<file path="src/rtl/reg_bus_arbiter.sv">
// Round-robin arbiter sharing one register-access bus between NUM_REQ requesters.
// Each requester owns a one-deep request slot. One downstream transaction is outstanding
// at a time. Read data and ack are routed back to the requester that issued the read.
// Optional read-ack timeout: define REG_ARB_TIMEOUT_EN.
module reg_bus_arbiter #(
  parameter int unsigned NUM_REQ      = 2,
  parameter int unsigned ADDR_W       = 8,
  parameter int unsigned TIMEOUT      = 255,
  parameter logic [31:0] TIMEOUT_DATA = 32'hDEADBEEF
) (
  input  logic                      clk,
  input  logic                      rst,
  input  logic [NUM_REQ-1:0]        req_wr_en,
  input  logic [NUM_REQ-1:0]        req_rd_en,
  input  logic [NUM_REQ*ADDR_W-1:0] req_addr,
  input  logic [NUM_REQ*32-1:0]     req_wdata,
  output logic [NUM_REQ-1:0]        req_busy,
  output logic [NUM_REQ-1:0]        req_drop,
  output logic [NUM_REQ-1:0]        req_ack,
  output logic [31:0]               req_rdata,
  output logic                      reg_wr_en,
  output logic                      reg_rd_en,
  output logic [ADDR_W-1:0]         reg_addr,
  output logic [31:0]               reg_wdata,
  input  logic [31:0]               reg_rdata,
  input  logic                      reg_ack,
  output logic                      timeout_err
);

  localparam int unsigned IdxW = (NUM_REQ > 1) ? $clog2(NUM_REQ) : 1;

  typedef enum logic [1:0] {StIdle, StIssue, StWait} state_e;

  state_e state_q, state_d;

  logic [NUM_REQ-1:0]             slot_vld_q, slot_wr_q, slot_clr, inflight;
  logic [NUM_REQ-1:0][ADDR_W-1:0] slot_addr_q;
  logic [NUM_REQ-1:0][31:0]       slot_wdata_q;
  logic [NUM_REQ-1:0]             drop_q, ack_q, ack_d;
  logic [IdxW-1:0]                ptr_q, ptr_d, grant_q, grant_d, pick, cand;
  logic                           pick_vld;
  logic                           wr_q, wr_d, rd_q, rd_d, tmo_q, tmo_d;
  logic [ADDR_W-1:0]              addr_q, addr_d;
  logic [31:0]                    wdata_q, wdata_d, rdata_q, rdata_d;

`ifdef REG_ARB_TIMEOUT_EN
  localparam int unsigned CntW = (TIMEOUT > 0) ? $clog2(TIMEOUT + 1) : 1;
  logic [CntW-1:0] cnt_q, cnt_d;
`else
  logic unused_cfg;
  assign unused_cfg = ^{TIMEOUT_DATA, 32'(TIMEOUT)};
`endif

  assign req_busy    = slot_vld_q | inflight;
  assign req_drop    = drop_q;
  assign req_ack     = ack_q;
  assign req_rdata   = rdata_q;
  assign reg_wr_en   = wr_q;
  assign reg_rd_en   = rd_q;
  assign reg_addr    = addr_q;
  assign reg_wdata   = wdata_q;
  assign timeout_err = tmo_q;

  // Slot owned by the transaction currently on the bus.
  always_comb begin
    inflight = '0;
    for (int unsigned i = 0; i < NUM_REQ; i++) begin
      inflight[i] = (state_q != StIdle) && (grant_q == IdxW'(i));
    end
  end

  // Request capture into per-requester slots; pulses into a busy slot are dropped.
  always_ff @(posedge clk) begin
    if (rst) begin
      slot_vld_q   <= '0;
      slot_wr_q    <= '0;
      slot_addr_q  <= '0;
      slot_wdata_q <= '0;
      drop_q       <= '0;
    end else begin
      for (int unsigned i = 0; i < NUM_REQ; i++) begin
        drop_q[i] <= (req_wr_en[i] | req_rd_en[i]) & req_busy[i];
        if (slot_clr[i]) begin
          slot_vld_q[i] <= 1'b0;
        end else if (!req_busy[i] && (req_wr_en[i] || req_rd_en[i])) begin
          slot_vld_q[i]   <= 1'b1;
          slot_wr_q[i]    <= req_wr_en[i];  // write wins over a simultaneous read
          slot_addr_q[i]  <= req_addr[i*ADDR_W +: ADDR_W];
          slot_wdata_q[i] <= req_wdata[i*32 +: 32];
        end
      end
    end
  end

  // Round-robin pick: first valid slot after the pointer, wrapping.
  always_comb begin
    pick_vld = 1'b0;
    pick     = '0;
    cand     = '0;
    for (int unsigned k = 1; k <= NUM_REQ; k++) begin
      cand = IdxW'((32'(ptr_q) + k) % NUM_REQ);
      if (!pick_vld && slot_vld_q[cand]) begin
        pick_vld = 1'b1;
        pick     = cand;
      end
    end
  end

  // Bus FSM next-state and registered outputs.
  always_comb begin
    state_d  = state_q;
    ptr_d    = ptr_q;
    grant_d  = grant_q;
    wr_d     = 1'b0;
    rd_d     = 1'b0;
    addr_d   = addr_q;
    wdata_d  = wdata_q;
    rdata_d  = rdata_q;
    ack_d    = '0;
    tmo_d    = 1'b0;
    slot_clr = '0;
`ifdef REG_ARB_TIMEOUT_EN
    cnt_d    = cnt_q;
`endif
    unique case (state_q)
      StIdle: begin
        if (pick_vld) begin
          ptr_d   = pick;
          grant_d = pick;
          addr_d  = slot_addr_q[pick];
          wdata_d = slot_wdata_q[pick];
          wr_d    = slot_wr_q[pick];
          rd_d    = ~slot_wr_q[pick];
          state_d = StIssue;
        end
      end
      StIssue: begin
        if (slot_wr_q[grant_q]) begin
          slot_clr[grant_q] = 1'b1;
          state_d           = StIdle;
        end else begin
          state_d = StWait;
`ifdef REG_ARB_TIMEOUT_EN
          cnt_d   = '0;
`endif
        end
      end
      StWait: begin
        if (reg_ack) begin
          rdata_d           = reg_rdata;
          ack_d[grant_q]    = 1'b1;
          slot_clr[grant_q] = 1'b1;
          state_d           = StIdle;
`ifdef REG_ARB_TIMEOUT_EN
        end else if (cnt_q == CntW'(TIMEOUT)) begin
          rdata_d           = TIMEOUT_DATA;
          ack_d[grant_q]    = 1'b1;
          tmo_d             = 1'b1;
          slot_clr[grant_q] = 1'b1;
          state_d           = StIdle;
        end else begin
          cnt_d = cnt_q + 1'b1;
`endif
        end
      end
      default: state_d = StIdle;
    endcase
  end

  // Bus FSM state and output registers.
  always_ff @(posedge clk) begin
    if (rst) begin
      state_q <= StIdle;
      ptr_q   <= IdxW'(NUM_REQ - 1);
      grant_q <= '0;
      wr_q    <= 1'b0;
      rd_q    <= 1'b0;
      addr_q  <= '0;
      wdata_q <= '0;
      rdata_q <= '0;
      ack_q   <= '0;
      tmo_q   <= 1'b0;
`ifdef REG_ARB_TIMEOUT_EN
      cnt_q   <= '0;
`endif
    end else begin
      state_q <= state_d;
      ptr_q   <= ptr_d;
      grant_q <= grant_d;
      wr_q    <= wr_d;
      rd_q    <= rd_d;
      addr_q  <= addr_d;
      wdata_q <= wdata_d;
      rdata_q <= rdata_d;
      ack_q   <= ack_d;
      tmo_q   <= tmo_d;
`ifdef REG_ARB_TIMEOUT_EN
      cnt_q   <= cnt_d;
`endif
    end
  end

endmodule

</file>
<file path="config.mk">
export PLATFORM = ihp-sg13g2
export DESIGN_NAME = reg_bus_arbiter
export DESIGN_NICKNAME = d
export VERILOG_FILES = /design/src/rtl/reg_bus_arbiter.sv
export SDC_FILE = /design/constraint.sdc
export NUM_CORES = 1
export LEC_CHECK = 0
export BUFFER_PORTS_ARGS = -buffer_cell sg13g2_buf_4
export CORE_ASPECT_RATIO = 0.7
export CORE_MARGIN = 25
export CORE_UTILIZATION = 40
export CTS_BUF_LIST = sg13g2_buf_4
export CTS_CLUSTER_SIZE = 8
export DETAILED_ROUTE_END_ITERATION = 10
export SLEW_MARGIN = 20
export SYNTH_ARGS = -nofsm -noshare
export SYNTH_HDL_FRONTEND = slang
export SYNTH_SLANG_ARGS = --single-unit
</file>
<file path="constraint.sdc">
create_clock -name clk -period 1.33 [get_ports clk]
set_input_delay 0.266 -clock clk [delete_from_list [all_inputs] [get_ports clk]]
set_output_delay 0.266 -clock clk [all_outputs]
set_load 0.1 [all_outputs]
</file>
==> results of run 1 <==
==> synth_stat cells <==
master	n
inv_1	47
a21o_1	3
nand2_1	227
nand3_1	3
tiehi	1
or2_1	2
tielo	1
nor2b_1	5
dfrbpq_1	166
buf_4	8
o21ai_1	4
inv_2	1
and2_1	4
nor2_2	1
nand2b_1	41
a21oi_1	157
nor3_1	3
a22oi_1	4
a221oi_1	42
buf_1	23
nor2_1	9
and3_1	1
buf_2	18
buf_8	19
==> kinds of logic (layout without fill, tap and decap cells) <==
kind of cell	Yosys count	count (layout)
flops	166	166
simple gates	296	296
other cells	2	167
buf+inv	116	427
compound gates	210	210
==> timing repair <==
item / 4_1_cts / 5_1_grt
setup buffers: 1 / 5
pin swaps: 2 / 5
hold buffers: 0 / 10
setup endpoints to repair: 2 / 37
gates resized for setup: 6 / 10
endpoints found under the hold margin: 0 / 10
==> layout make-up <==
class                      instances  area, sq um
clock buffer                      49          711
clock inverter                     6         32.7
fill                            1878        14500
inverter                          48          272
multi-input combinational        506         4430
sequential                       166         8140
tie                              167         1210
timing repair buffer             324         4070
==> worst max path at each step <==
stage | end | depth (start not counted) | start | slack [ns]
finish | req_busy[1] | 4 | state_q[0] | 0.04
global route | req_busy[1] | 4 | state_q[1] | -0.06
CTS | req_busy[1] | 4 | state_q[0] | 0.01
detailed placement | slot_wdata_q[25] | 8 | req_rd_en[0] | 0.002
global placement | slot_wdata_q[26] | 8 | req_rd_en[0] | 0.002
floorplan | req_busy[1] | 4 | grant_q | 0.32
==> registers in the layout, summed over array words and instances, names as in the netlist, 2 cells and up <==
register      count
slot_wdata_q     64
reg_wdata        32
req_rdata        32
slot_addr_q      16
reg_addr          8
req_ack           2
req_drop          2
slot_vld_q        2
slot_wr_q         2
state_q           2
==> through the flow <==
step,hold slack (ns),TNS [ns],utilization [%],setup WS [ns],cells
after floorplan,0.278,0,-,0.315,955
after global placement,0.286,0,53.4,0.00215,1193
after detailed placement,0.291,0,53.4,0.00167,1195
after CTS,0.0190,0,55.7,0.0135,1251
after global routing,0.000236,-0.0596,56.5,-0.0596,1266
final,0.0380,0,56.5,0.0399,1266
==> layer usage <==
metal   global-route usage, %  vias to the layer above
Metal5                      0                        -
Metal4                      0                        0
Metal3                   12.5                       52
Metal2                   17.8                     2772
Metal1                      -                     3529
==> worst min-delay path, delay by kind of cell <==
family / cells / cell delay, ns
AO/OA/AOI/OAI: 1 / 0.05
buffers and inverters: 1 / 0.06
AND/OR/NAND/NOR: 1 / 0.03
==> report_power, final <==
part           switching (mW)  internal, mW
Clock                    1.25          1.36
Sequential              0.239          7.58
Combinational            2.25          1.21
Total                    3.73          10.1
==> results_dict.tcl, run 1 <==
set metrics [dict create \
    wl_metal2_mm 17.1 \
    power_density_nw_per_um2 736 \
    die_height_um 205 \
    hold_class "input port to flip-flop" \
    finalCriticalPeriod_ns 1.29 \
    antenna_cells 0 \
    die_x_um 271 \
    nets 1381 \
    drv_cap 0 \
    cts_buffers 49 \
    cpPeakStageDelay_ns 0.20 \
    grt_pass1_vias 6921 \
    overflow 0 \
    crit_buf_inv 2 \
    clock_latency_ns 0.39 \
    wl_metal3_mm 14.1 \
    routedWlPerCell_um 24.9 \
    grt_max_degree 17 \
    cts_max_level 5 \
    final_cell_mix "buf_4 (247), nand2_1 (226), tiehi (166)" \
    synth_compound_area_share_pct 15.7 \
    clk_path_buf_depth 3 \
    initial_utilization_pct 41.1 \
    max_slew_margin_pct 92.6 \
    n_tap_cell 0 \
    wl_mm 31.5 \
    crit_path_max_fanout 5 \
    yosysTopAreaCell "dfrbpq_1" \
    cp_cell_sequence "o21ai_1 -> and2_2 -> inv_4 -> buf_16" \
    grt_pass1_wl_mm 47.5 \
    r2r_start "state_q[0]" \
    ys_ff_latch 166 \
    place_congestion 0.536 \
    routed-wl-metal4_um 309 \
    layout-drive-gt1-share_pct 23.2 \
    via_count 6353 \
    ys_types 24 \
    yosys_warnings 1 \
    critPathCaptureType "primary output" \
    synth_comb_area_leader "simple AND/OR/NAND/NOR gates" \
    cts-root-buf "buf_4" \
    drt_iter0_markers 253 \
    rsz0062_at_grt "true" \
    final_area_sq_um 18900 \
    synth_area_leaders "dfrbpq_1 (59%), nand2_1 (12%), a21oi_1 (10%), a221oi_1 (4.4%), buf_8 (3.3%)" \
    drc_errors 0 \
    synth.top_cell.area_share_pct 59.3 \
    coreArea_sq_um 33400 \
    synthesis.instances 790 \
    hold_violations 0 \
    r2r-end "slot_wdata_q[11]" \
    fmax_mhz 775 \
    synth.avg_cell_area_sq_um 17.4 \
    cp-start-kind "flip-flop" \
    pin_count 200 \
    irDropWorstVdd_mv 17.3 \
    port_buffers 198 \
    rr_worst_depth 7 \
    crit_type "flip-flop to primary output" \
    min-delay-start "req_wdata[34]" \
    cp.arrival_ns 1.02 \
    drt-vias-per-instance 5.02 \
    required_ns 1.06 \
    area_delta_synth_final_pct 37.5 \
    maxUsedRoutingLayer "Metal4" \
    critPathSlowestCell "dfrbpq_2" \
    clkSlewWorstSetupHoldPaths_ns 0.04 \
    fanout_violations 1 \
    first_pass_iters 4 \
    holdPathStages 3 \
    seq_area_frac_synth_pct 59.3 \
    fin_skew_ns 0.0131 \
    yosys.area_share.simple_pct 16.5 \
    final_max_slew_viol_count 0 \
    fin_total_pwr_mw 13.9 \
    violations "max-fanout violations" \
    rrSetupSlack_ns 0.09 \
    synthMuxAreaShare_pct 0 \
    dp_hpwl_mm 25.5 \
    syn-cell-area_sq_um 13700 \
    cts_tree "built" \
    tightest_slew_ns 0.185 \
    cts_sinks 166 \
    place_area_sq_um 17800 \
    die_area_sq_um 55600 \
    track_usage_pct 7.44 \
    grt_antenna_before_repair 0 \
    layout_commonest_cell "buf_4" \
    ant_nets 0 \
    outcome "complete, but fails checks" \
    num_rows 40 \
    synth_xor_area_share_pct 0 \
    cellLeakagePower_nw 1010 \
    setup_viol 0 \
    cp_top_family "flip-flops" \
    fin_crit_sh_pct 97.0 \
    worstHoldEndpoint "slot_wdata_q[34]" \
]
Note: power is estimated with default switching activity, not from simulation.
==> inputs of run 2 (changes only) <==
--- a/config.mk
+++ b/config.mk
@@ -8,10 +8,11 @@
 export BUFFER_PORTS_ARGS = -buffer_cell sg13g2_buf_4
 export CORE_ASPECT_RATIO = 0.7
 export CORE_MARGIN = 25
-export CORE_UTILIZATION = 40
+export CORE_UTILIZATION = 55
 export CTS_BUF_LIST = sg13g2_buf_4
 export CTS_CLUSTER_SIZE = 8
 export DETAILED_ROUTE_END_ITERATION = 10
+export PLACE_DENSITY = 0.79
 export SLEW_MARGIN = 20
 export SYNTH_ARGS = -nofsm -noshare
 export SYNTH_HDL_FRONTEND = slang
==> run 2 against run 1 <==
Net effect: the run still ends with max-fanout violations unresolved; routed wire length down 1.9%; design area down 1.0%; critical endpoint unchanged; fmax down 0.85%; utilization up 21 points; combinational power about the same; clock skew down 0.0050 ns.
==> results_dict.tcl, run 2 (synthesized netlist as in run 1, its figures left out) <==
set metrics [dict create \
    outcome "complete, but fails checks" \
    violations "max-fanout violations" \
    final_cells 1252 \
    use_metal3_pct 15.3 \
    worstHoldEndpoint "slot_wdata_q[27]" \
    fin_total_pwr_mw 13.9 \
    fin_crit_sh_pct 97.8 \
    cts_tree "built" \
    pin_count 200 \
    fanout_violations 1 \
    rrSetupSlack_ns 0.09 \
    cp.arrival_ns 1.04 \
    track_usage_pct 9.28 \
    hold_violations 0 \
    drc_errors 0 \
    tightest_slew_ns 0.225 \
    layout-drive-gt1-share_pct 23.0 \
    place_area_sq_um 17800 \
    die_x_um 239 \
    layout_commonest_cell "buf_4" \
    holdPathStages 3 \
    area_delta_synth_final_pct 36.1 \
    critPathCaptureType "primary output" \
    timing.final.ws_setup_ns 0.0289 \
    die_area_sq_um 43500 \
    antenna_cells 0 \
    grt_max_degree 17 \
    min-delay-start "req_wdata[27]" \
    required_ns 1.06 \
    power_density_nw_per_um2 745 \
    cellLeakagePower_nw 467 \
    initial_utilization_pct 56.7 \
    hold_buffers 0 \
    max_slew_margin_pct 91.0 \
    first_pass_iters 4 \
    cts_max_level 5 \
    crit_path_max_fanout 5 \
    clock_latency_ns 0.38 \
    nets 1367 \
    cp-start-kind "flip-flop" \
    finalCriticalPeriod_ns 1.30 \
    cts_sinks 166 \
    grt_antenna_before_repair 0 \
    die_height_um 182 \
    clkSlewWorstSetupHoldPaths_ns 0.04 \
    drt-vias-per-instance 5.12 \
    preCtsSetupSlack_ns 0.0787 \
    hold_class "input port to flip-flop" \
    routedWlPerCell_um 24.7 \
    grt_pass1_wl_mm 47.1 \
    clk_path_buf_depth 3 \
    crit_type "flip-flop to primary output" \
    final_cell_mix "buf_4 (250), nand2_1 (227), tiehi (166)" \
    port_buffers 198 \
    num_rows 34 \
    fmax_mhz 769 \
    metal4_usage_pct 0 \
    whs_ns 0.0494 \
    via_count 6416 \
    setup_viol 0 \
    dp.cells 1190 \
    top_usage_layer "Metal2" \
    drt_iter0_markers 316 \
    cts_buffers 49 \
    irDropWorstVdd_mv 12.7 \
    wl_mm 30.9 \
    n_tap_cell 0 \
    coreArea_sq_um 24200 \
    r2r-end "slot_wdata_q[59]" \
    regMostFlops "slot_wdata_q" \
    rr_worst_depth 8 \
    drv_cap 0 \
    rsz0062_at_grt "true" \
    r2r_start "state_q[1]" \
    fin_skew_ns 0.00801 \
    grt_pass1_vias 6962 \
    final_area_sq_um 18700 \
    place_congestion 0.524 \
    postLayoutCoreUtil_pct 77.2 \
    use_metal2_pct 22.6 \
    final_max_slew_viol_count 0 \
    ant_nets 0 \
    fin_tns_setup_ns 0 \
    dp_hpwl_mm 25.1 \
    cts-root-buf "buf_4" \
    largest_reg_flops 64 \
    overflow 0 \
]
run 2: cell types whose count changed in the layout (fill, tap and decap cells not counted), sizes merged:
cell         before  now
dlygate4sd3      10    0
buf             363  359
run 2: area by class of cell:
type                    count  area (sq um)
flip-flops and latches    166          8140
fillers                  1065          5510
multi-input cells         506          4420
repair buffers            310          3880
tie cells                 167          1210
clock buffers              49           711
inverters                  48           272
clock inverters             6          32.7
run 2: critical path, cell delays in order (launching register included):
cell	delay (ns)
dfrbpq_2	0.20
o21ai_1	0.15
and2_2	0.17
inv_4	0.04
buf_16	0.09
run 2: repair_timing:
item,CTS,global route
setup buffers,1,6
setup endpoints to repair,2,2
pin swaps,2,4
resized for setup,5,9
run 2: how the worst max path moves through the flow:
stage                      start              to  slack, ns  cells after the start
global placement    req_rd_en[0]  slot_addr_q[1]       0.15                      8
CTS                   state_q[0]     req_busy[1]      0.009                      4
detailed placement  req_wr_en[0]  slot_addr_q[2]       0.08                      8
floorplan                grant_q     req_busy[1]       0.32                      4
finish                state_q[1]     req_busy[1]       0.03                      4
global route          state_q[1]     req_busy[1]      -0.04                      4
run 2: metal layers:
layer	routed length [um]	share of wire, %	up-vias
Metal1	-	-	3501
Metal2	16600	54	2809
Metal3	13700	44	106
Metal4	563	1.8	0
Metal5	0	0	-
run 2: report_power, final:
group | internal [mW] | total, mW | switching [mW]
Clock | 1.36 | 2.59 | 1.23
Sequential | 7.58 | 7.81 | 0.234
Combinational | 1.22 | 3.49 | 2.28
Total | 10.2 | 13.9 | 3.74
==> inputs of run 3 (changes only) <==
--- a/config.mk
+++ b/config.mk
@@ -8,11 +8,11 @@
 export BUFFER_PORTS_ARGS = -buffer_cell sg13g2_buf_4
 export CORE_ASPECT_RATIO = 0.7
 export CORE_MARGIN = 25
-export CORE_UTILIZATION = 55
+export CORE_UTILIZATION = 50
 export CTS_BUF_LIST = sg13g2_buf_4
 export CTS_CLUSTER_SIZE = 8
 export DETAILED_ROUTE_END_ITERATION = 10
-export PLACE_DENSITY = 0.79
+export PLACE_DENSITY = 0.76
 export SLEW_MARGIN = 20
 export SYNTH_ARGS = -nofsm -noshare
 export SYNTH_HDL_FRONTEND = slang
==> constraint.sdc (replaced) <==
create_clock -name clk -period 1.1 [get_ports clk]
set_input_delay 0.22 -clock clk [delete_from_list [all_inputs] [get_ports clk]]
set_output_delay 0.22 -clock clk [all_outputs]
set_load 0.1 [all_outputs]
==> run 3 against run 2 <==
Net effect: the flow finishes with violations (max-fanout violations, negative setup slack); routed wire length rose by 24%; flip-flop and latch count unchanged; non-clock buffer count increased by 150; largest cell class unchanged.
==> results_dict.tcl, run 3 (synthesized netlist as in run 1, its figures left out) <==
set metrics [dict create \
    layout-drive-gt1-share_pct 33.0 \
    via_count 7522 \
    drt_iter0_markers 451 \
    timing.final.ws_setup_ns -0.206 \
    n_fill_cell 871 \
    clkSlewWorstSetupHoldPaths_ns 0.04 \
    cts_sinks 166 \
    nets 1517 \
    overflow 0 \
    irDropWorstVdd_mv 26.5 \
    antenna_cells 0 \
    initial_utilization_pct 51.1 \
    max_slew_margin_pct 90.6 \
    cts-root-buf "buf_4" \
    n_tap_cell 0 \
    power_density_nw_per_um2 827 \
    clock_latency_ns 0.39 \
    first_pass_iters 4 \
    crit_buf_inv 3 \
    place_congestion 0.525 \
    hold_class "input port to flip-flop" \
    critPathCaptureType "primary output" \
    routed-wl-metal4_mm 1.74 \
    final_area_sq_um 22700 \
    final_max_slew_viol_count 0 \
    fmax_mhz 765 \
    fin_crit_sh_pct 119 \
    fin_tns_setup_ns -7.48 \
    grt_max_degree 17 \
    pin_count 200 \
    fin_skew_ns 0.0146 \
    cp.arrival_ns 1.09 \
    cellLeakagePower_nw 505 \
    rsz0062_at_grt "true" \
    drt-vias-per-instance 5.37 \
    area_delta_synth_final_pct 65.6 \
    largest_reg_flops 64 \
    postLayoutCoreUtil_pct 84.6 \
    layout_commonest_cell "buf_4" \
    layout.area.seq_sq_um 8140 \
    drc_errors 0 \
    crit_path_max_fanout 3 \
    cts_buffers 49 \
    cp_cell_sequence "o21ai_1 -> buf_1 -> and2_2 -> inv_4 -> buf_16" \
    clk_path_buf_depth 3 \
    wl_metal2_mm 22.4 \
    dp_hpwl_mm 24.7 \
    port_buffers 198 \
    grt_pass1_wl_mm 51.2 \
    grt_pass1_vias 7360 \
    cts_max_level 5 \
    preCtsSetupSlack_ns -0.0258 \
    multi_input_area_sq_um 4890 \
    die_height_um 189 \
    wl_metal3_mm 14.1 \
    wl_mm 38.2 \
    required_ns 0.88 \
    whs_ns 0.0418 \
    cp-start-kind "flip-flop" \
    die_x_um 248 \
    track_usage_pct 9.45 \
    crit_type "flip-flop to primary output" \
    hold_violations 0 \
    fanout_violations 1 \
    setup_viol 101 \
    ant_nets 0 \
    die_area_sq_um 46800 \
    cts_tree "built" \
    finalCriticalPeriod_ns 1.31 \
    tightest_slew_ns 0.236 \
    grt_antenna_before_repair 0 \
    violations "max-fanout violations, negative setup slack" \
    routedWlPerCell_um 27.3 \
    final_cell_mix "buf_4 (250), nand2_1 (171), tiehi (166)" \
    drv_cap 0 \
    outcome "complete, but fails checks" \
    critPathSlowestCell "dfrbpq_2" \
    place_area_sq_um 18300 \
    num_rows 36 \
    cp_top_family "buffers and inverters" \
    regMostFlops "slot_wdata_q" \
    cpPeakStageDelay_ns 0.19 \
    coreArea_sq_um 26800 \
]
[run 3: repair_timing]
action,in CTS,in global routing
endpoints found under the hold margin,81,36
pin swaps,28,66
hold buffers,81,35
setup endpoints to repair,30,133
resized for setup,52,162
setup buffers,12,17
[run 3: worst min-delay path, delay by kind of cell]
family | cells | cell delay (ns)
compound gates | 1 | 0.08
simple gates | 1 | 0.04
buf+inv | 1 | 0.06
[run 3: through the flow]
| step | std cells | power, mW |
|---|---|---|
| floorplan | 955 | 12.5 |
| finish | 1402 | 18.8 |
| global route | 1402 | 19.4 |
| CTS | 1351 | 17.7 |
| global placement | 1204 | 14.0 |
| detailed placement | 1204 | 14.0 |
[run 3: final cells by class]
type                            count  share of cell area, %
Timing Repair Buffer              460                   32.9
Clock buffer                       49                   3.13
Sequential cell                   166                   35.8
Clock inverter                      6                  0.144
Inverter                           48                   1.19
Tie cell                          167                   5.33
Multi-Input combinational cell    506                   21.5
[run 3: final timing paths]
kind	slack, ns	cells past startpoint	to	start
worst max register to register	-0.19	9	slot_wdata_q[25]	state_q[1]
worst min register to register	0.30	2	req_rdata[29]	req_rdata[29]
worst max-delay path	-0.21	5	req_busy[1]	state_q[1]
worst min-delay path	0.04	3	slot_wr_q[0]	req_wr_en[0]
[run 3: per-layer routing]
metal / vias to the layer above / share of wire, % / track usage [%]
Metal5: - / 0.013 / 0
Metal4: 2 / 4.5 / 0.193
Metal3: 248 / 37 / 13.7
Metal2: 3455 / 59 / 25.1
Metal1: 3817 / - / -
[run 3: where the power goes]
part	total, mW	internal [mW]	switching (mW)
combinational	6.12	2.91	3.22
sequential	9.47	9.17	0.303
clock	3.20	1.64	1.55
total	18.8	13.7	5.07
